[src/rtl/toggle_updown_counter.sv]
// Modulo-MOD up/down counter: a toggle-control stage computes which bits must
// flip, and a bank of toggle cells applies that vector on each rising edge.
// TC flags the terminal count for cascading; WRAP is its registered echo.
module toggle_updown_counter #(
    parameter int unsigned N   = 4,
    parameter int unsigned MOD = 10
) (
    input  logic         CLK,
    input  logic         RST,
    input  logic         EN,
    input  logic         UP,
    input  logic         LOAD,
    input  logic [N-1:0] D,
    output logic [N-1:0] Q,
    output logic [N-1:0] T_VEC,
    output logic         TC,
    output logic         WRAP
);

    // One extra bit so MOD = 2^N is representable for the load range check.
    localparam int unsigned   NW    = N + 1;
    localparam logic [N-1:0]  Q_MAX = N'(MOD - 1);
    localparam logic [NW-1:0] MOD_W = NW'(MOD);

    logic [N-1:0] nxt;
    logic         d_in_range;
    logic         at_zero;
    logic         at_top;

    assign d_in_range = {1'b0, D} < MOD_W;
    assign at_zero    = (Q == '0);
    // Q >= MOD-1 also catches unreachable out-of-range values so they recover to 0.
    assign at_top     = (Q >= Q_MAX);

    // Next-state selection; the toggle vector is the set of bits that differ.
    always_comb begin
        nxt = Q;
        if (LOAD) begin
            nxt = d_in_range ? D : '0;
        end else if (EN) begin
            if (UP) begin
                nxt = at_top ? '0 : Q + N'(1);
            end else begin
                nxt = at_zero ? Q_MAX : Q - N'(1);
            end
        end
        T_VEC = Q ^ nxt;
        TC    = EN & ~LOAD & (UP ? (Q == Q_MAX) : at_zero);
    end

    // Toggle cells: each bit flips when its toggle enable is set.
    always_ff @(posedge CLK or negedge RST) begin
        if (!RST) begin
            Q <= '0;
        end else begin
            Q <= Q ^ T_VEC;
        end
    end

    // Wrap pulse: high for the single cycle after a terminal-count edge.
    always_ff @(posedge CLK or negedge RST) begin
        if (!RST) begin
            WRAP <= 1'b0;
        end else begin
            WRAP <= TC;
        end
    end

endmodule

[config.mk]
export PLATFORM = asap7
export DESIGN_NAME = toggle_updown_counter
export DESIGN_NICKNAME = d
export VERILOG_FILES = /design/src/rtl/toggle_updown_counter.sv
export SDC_FILE = /design/constraint.sdc
export NUM_CORES = 1
export LEC_CHECK = 0
export BUFFER_PORTS_ARGS = -buffer_cell BUFx4_ASAP7_75t_R
export CAP_MARGIN = 20
export CORE_MARGIN = 1
export CORE_UTILIZATION = 51
export CORNER = BC
export DETAILED_ROUTE_END_ITERATION = 7
export PLACE_DENSITY = 0.79
export SYNTH_ARGS = -nofsm -noshare
export SYNTH_HDL_FRONTEND = slang
export SYNTH_SLANG_ARGS = --single-unit
[constraint.sdc]
# times in ps, capacitances in fF
create_clock -name CLK -period 180 [get_ports CLK]
set_input_delay 18 -clock CLK [delete_from_list [all_inputs] [get_ports CLK]]
set_output_delay 18 -clock CLK [all_outputs]
set_load 2 [all_outputs]
==> results of run 1 <==
sequential cells by signal, summed over array words and instances, names as in the netlist:
name and count:
WRAP 1, Q 4
per-stage QoR:
stage	power (uW)	instances	instance area (sq um)	hold WS, ps	TNS, ps
floorplan	121	74	8.76	1.10	0
global placement	161	124	11.9	17.9	-6.08
detailed placement	161	124	11.9	18.2	-7.00
CTS	219	134	12.9	0.574	-124
global route	227	135	12.9	11.2	-154
finish	221	135	12.9	11.4	-137
area by class of cell:
| class | instances | area share (%) |
|---|---|---|
| multi-input combinational | 48 | 42.1 |
| timing repair buffer | 36 | 28.9 |
| sequential | 5 | 14.6 |
| tap | 28 | 6.31 |
| inverter | 9 | 4.05 |
| clock buffer | 4 | 2.25 |
| tie | 5 | 1.69 |
power groups by stage:
| stage | sequential [uW] | combinational, uW | clock, uW |
|---|---|---|---|
| final | 39.7 | 135 | 46.7 |
| after global routing | 39.8 | 139 | 48.3 |
| after CTS | 39.6 | 134 | 45.9 |
| after detailed placement | 39.6 | 122 | 0 |
| after global placement | 39.6 | 121 | 0 |
| after floorplan | 39.7 | 81.3 | 0 |
cells in the mapped netlist (2+ instances only):
master	number	area, sq um
AO21x1	6	0.525
AND3x1	3	0.262
INVx1	5	0.219
INVx2	3	0.175
AOI211x1	2	0.350
AND5x1	3	0.350
BUFx4f	2	0.233
NAND2x1	5	0.437
XNOR2x1	2	0.350
OR3x1	5	0.437
NOR2x1	4	0.350
OA21x2	5	0.510
BUFx2	2	0.146
DFFASRHQNx1	5	1.90
XNOR2x2	2	0.321
OA211x2	3	0.350
BUFx6f	3	0.437
how the worst max path moves through the flow:
| stage | from | end | cells after the start |
|---|---|---|---|
| 2_1_floorplan | Q[3] | T_VEC[2] | 6 |
| 3_3_place_gp | Q[0] | T_VEC[3] | 7 |
| 3_5_place_dp | Q[3] | T_VEC[3] | 8 |
| 4_1_cts | Q[1] | T_VEC[3] | 7 |
| 5_1_grt | Q[1] | T_VEC[3] | 7 |
| 6_report | Q[1] | T_VEC[3] | 7 |
placed cells by master, fill, tap and decap left out, types with 3 or more instances in the layout:
master / synthesis / routed
INVx1: 5 / 5
OA211x2: 3 / 3
AND3x1: 3 / 3
BUFx4: 0 / 13
BUFx6f: 3 / 6
OR3x1: 5 / 5
TIEHIx1: 1 / 5
AND5x1: 3 / 3
BUFx2: 2 / 8
BUFx3: 0 / 9
BUFx4f: 2 / 4
NAND2x1: 5 / 4
OA21x2: 5 / 5
DFFASRHQNx1: 5 / 5
NOR2x1: 4 / 3
AO21x1: 6 / 6
worst max-delay path: cells and delay by family, from the launching register on:
| kind | cells | cell delay [ps] |
|---|---|---|
| AO/OA/AOI/OAI | 1 | 20 |
| XOR/XNOR | 1 | 16 |
| buffers and inverters | 2 | 34 |
| flip-flops | 1 | 46 |
| AND/OR/NAND/NOR | 3 | 53 |
timing repair:
item,in CTS,in global routing
endpoints found under the setup margin,5,5
hold endpoints to repair,5,2
hold buffers,1,1
gates resized for setup,10,0
cloned,2,0
pin swaps,8,3
setup buffers,3,0
cell families after synthesis:
logic type	Yosys count	synth area share, %
flip-flops	5	22.1
AND/OR/NAND/NOR	24	27.2
XOR/XNOR	4	7.81
buffers and inverters	16	15.3
other	1	0.509
AO/OA/AOI/OAI	20	27.2
metal layers:
| layer | share of wire, % | track usage (%) | vias to the layer above |
|---|---|---|---|
| M1 | - | - | 309 |
| M2 | 32 | 15.9 | 392 |
| M3 | 49 | 14.6 | 62 |
| M4 | 14 | 2.01 | 14 |
| M5 | 4.5 | 3.40 | 0 |
| M6 | 0 | 0 | 0 |
| M7 | 0 | 0 | - |
==> reports/results.ini, run 1 <==
[critical_path]
cp-start-kind=flip-flop
critPathSlowestCell=DFFASRHQNx1
crit_path_end_kind=output port
worst-r2r-cell-count=7
r2r-start=Q[3]
rr_endpoint=Q[2]
path_class=flip-flop to output port
reg2reg_slack_ps=8
cp_data_arrival_time_ps=198
path_cells=BUFx6f > AND3x4 > AND3x1 > OR3x1 > OA21x2 > XNOR2x1 > BUFx4f
worstPathMaxFanout=5
slowest_delay_ps=46
required_ps=162

[clocking]
clk_latency_ps=26
cts_num_sinks=5
clk_pin_slew_ps=9
cts.path.max_buffers=2
h-tree-depth=1
root_buffer=BUFx2
cts_inserted_buffers=3
cts_tree=done

[detailed_routing]
first_iter_violations=7
dr_wl_m4_um=27
wl_um=198
drc_errors=0
antenna_left=0
drt-wirelength-per-cell_um=1.47
viasPerCell=5.76
firstDrtPassIters=4
route.m3.wl_um=98
wl_m2_um=63
via_count=777

[yosys]
syn_area_sq_um=8.59
synth_warnings=1
synth_cell_types=27
async_reset_ff_share_pct=100
syn_inst=70
syn_area_per_cell_sq_um=0.123
synth-seq-cells=5
synth_flop_cell=DFFASRHQNx1
ys_seq_area_share_pct=22.1

[timing]
final.setup_skew_ps=1.29
drv_slew=0
tightest_slew_ps=33.6
setup_ws_ps=-35.5
period_needed_ps=216
slew_headroom_pct=89.5
timing.final.hold_violations=0
rsz0062_at_grt=true
setup_viol=5
fmax_ghz=4.64
timing.final.crit_share_pct=120

[run_status]
status=finished with violations
violations=negative setup slack

[die]
initial_core_util_pct=56.1
die_y_um=6.10
boundaryPins=19
die_x_um=6.10
core-area_sq_um=15.3
fp.dieArea_sq_um=37.2
row_count=14

[placement]
gp_congestion=0.511
hpwl_um=142
numPortBuffers=18
pre_cts_ws_ps=-5.32

[power_and_ir_drop]
p_sw_share_pct=36.2
power_leakage_uw=0.00781
max-vdd-ir-drop_mv=5.03
power_frac_seq_pct=18.0
combinationalPowerShare_pct=60.9
p_int_uw=141
powerDensity_nw_per_um2=17100
p_clk_share_pct=21.1
power.switching_uw=80.0

[cells_and_area]
nFillCells=70
multi_input_area_sq_um=5.45
area_delta_synth_final_pct=50.8
diodes=0
register_area_sq_um=1.90
fin_nets=117
drive_above_1_share_pct=57.0
fin_util_pct=84.6

[grt]
grt.overflow.total=0
grt_pass1_vias=737
grt_pass1_wl_um=332
grtUsageTotal_pct=7.35
grt_max_degree=10

[worst_hold_path]
hold_path_class=input pin to asynchronous set/reset pin

[run]
max_cap_violations=0

Note: power is estimated with default switching activity, not from simulation.
==> run 2: changes to the inputs <==
--- a/config.mk
+++ b/config.mk
@@ -7,7 +7,7 @@
 export LEC_CHECK = 0
 export BUFFER_PORTS_ARGS = -buffer_cell BUFx4_ASAP7_75t_R
 export CAP_MARGIN = 20
-export CORE_MARGIN = 1
+export CORE_MARGIN = 1.5
 export CORE_UTILIZATION = 51
 export CORNER = BC
 export DETAILED_ROUTE_END_ITERATION = 7
==> constraint.sdc (replaced) <==
# times in ps, capacitances in fF
create_clock -name CLK -period 180 [get_ports CLK]
set_input_delay 45 -clock CLK [delete_from_list [all_inputs] [get_ports CLK]]
set_output_delay 45 -clock CLK [all_outputs]
set_load 2 [all_outputs]
==> reports/results.ini, run 2 (same netlist as run 1, synthesis figures left out) <==
[run_status]
status=finished with violations
violations=negative setup slack

[critical_path]
worstPathMaxFanout=7
path_class=flip-flop to output port
slowest_delay_ps=42
cp-start-kind=flip-flop
cp_num_buf_inv=3
critPathSlowestCell=DFFASRHQNx1
path_cells=BUFx6f > INVx5 > AND5x1 > OR3x2 > OA31x2 > XNOR2x1 > BUFx4f
rr_endpoint=Q[2]
r2r-start=Q[1]
worst-r2r-cell-count=7
required_ps=135
crit_path_end_kind=output port
cpLargestDelayFamily=simple AND/OR/NAND/NOR gates
reg2reg_slack_ps=10
cp_data_arrival_time_ps=192

[die]
core-area_sq_um=15.3
initial_core_util_pct=56.1
boundaryPins=19
row_count=14
die_x_um=7.10
fp.dieArea_sq_um=50.5
die_y_um=7.10

[cells_and_area]
drive_above_1_share_pct=59.1
fin_util_pct=88.8
top_regs=Q x4, WRAP x1
diodes=0
largest_reg_flops=4
top_register=Q
multi_input_area_sq_um=5.63
nFillCells=62
layout_common_cells=BUFx4 (12), BUFx3 (12), BUFx6f (9)
register_area_sq_um=1.90
fin_nets=120
area_delta_synth_final_pct=58.2
finalNonFillerCells=138

[clocking]
root_buffer=BUFx2
h-tree-depth=1
clk_pin_slew_ps=9
clk_latency_ps=26
cts_num_sinks=5
cts_inserted_buffers=3
cts.path.max_buffers=2
cts_tree=done
hold_buffers=0

[timing]
slew_headroom_pct=91.3
final.setup_skew_ps=1.01
setup_viol=5
tightest_slew_ps=27.9
drv_slew=0
timing.final.hold_violations=0
fmax_ghz=4.21
setup_ws_ps=-57.3
period_needed_ps=237
rsz0062_at_grt=true
timing.final.crit_share_pct=132

[detailed_routing]
wl_um=213
drt-wirelength-per-cell_um=1.54
firstDrtPassIters=4
viasPerCell=5.86
via_count=809
antenna_left=0
first_iter_violations=11
drc_errors=0

[power_and_ir_drop]
p_int_uw=146
combinationalPowerShare_pct=62.3
power.switching_uw=80.9
p_sw_share_pct=35.7
power_frac_seq_pct=17.4
powerDensity_nw_per_um2=16700
power_leakage_uw=0.00830
max-vdd-ir-drop_mv=4.88
p_clk_share_pct=20.3

[grt]
grt_pass1_vias=765
grt.overflow.total=0
grt_pass1_wl_um=328
grtUsageTotal_pct=5.10
grt_max_degree=13

[placement]
gp_congestion=0.496
numPortBuffers=18
hpwl_um=152
place_inst=129

[run]
max_cap_violations=0

[worst_hold_path]
hold_path_class=input pin to asynchronous set/reset pin

==> run 2: worst max path at each step <==
stage	to	from	cells past startpoint	slack, ps
finish	T_VEC[1]	Q[0]	7	-57
global route	T_VEC[3]	Q[0]	7	-62
CTS	T_VEC[1]	Q[0]	7	-56
detailed placement	T_VEC[2]	UP	7	-34
global placement	T_VEC[2]	UP	7	-33
floorplan	T_VEC[2]	Q[3]	6	-18
==> run 2: layout make-up <==
| cell class | instances | area share [%] |
|---|---|---|
| tie | 5 | 1.61 |
| tap | 28 | 6.01 |
| timing repair buffer | 39 | 31.2 |
| clock buffer | 4 | 2.15 |
| multi-input combinational | 48 | 41.4 |
| inverter | 9 | 3.65 |
| sequential | 5 | 13.9 |
==> run 2: power groups by stage <==
stage	Sequential, uW	Combinational, uW	Clock (uW)
finish	39.5	141	46.0
global route	39.6	147	48.4
CTS	39.2	135	45.9
detailed placement	39.7	126	0
global placement	39.7	126	0
floorplan	39.7	82.0	0
==> run 2: worst reg2reg max path, stage delays in order (launching register included) <==
cell and delay [ps]:
DFFASRHQNx1 42, BUFx6f 19, BUFx4f 18, OR3x1 20, AO21x1 18, BUFx3 15
NAND2x1 6, OA22x2 17
==> run 2: what timing repair did <==
item,4_1_cts,5_1_grt
setup buffers,1,3
cloned,0,1
endpoints found under the setup margin,5,5
gates resized for setup,12,2
pin swaps,8,6
==> run 2: stage by stage <==
stage          cell area, sq um  hold slack (ps)  setup slack (ps)  power [uW]  TNS, ps
2_1_floorplan              8.79             28.1             -17.9         122    -49.0
6_report                   13.6             15.9             -57.3         227     -266
4_1_cts                    13.2             15.9             -56.4         220     -250
3_5_place_dp               12.3             45.0             -33.6         166     -135
5_1_grt                    13.6             14.9             -62.3         235     -293
3_3_place_gp               12.3             45.0             -33.3         165     -132
==> run 2: metal layers <==
layer	track usage, %	vias up	wire (um)
M5	3.39	0	10
M4	0.833	10	15
M3	10.0	48	113
M2	10.6	436	74
M6	0	0	0
M1	-	315	-
M7	0	-	0
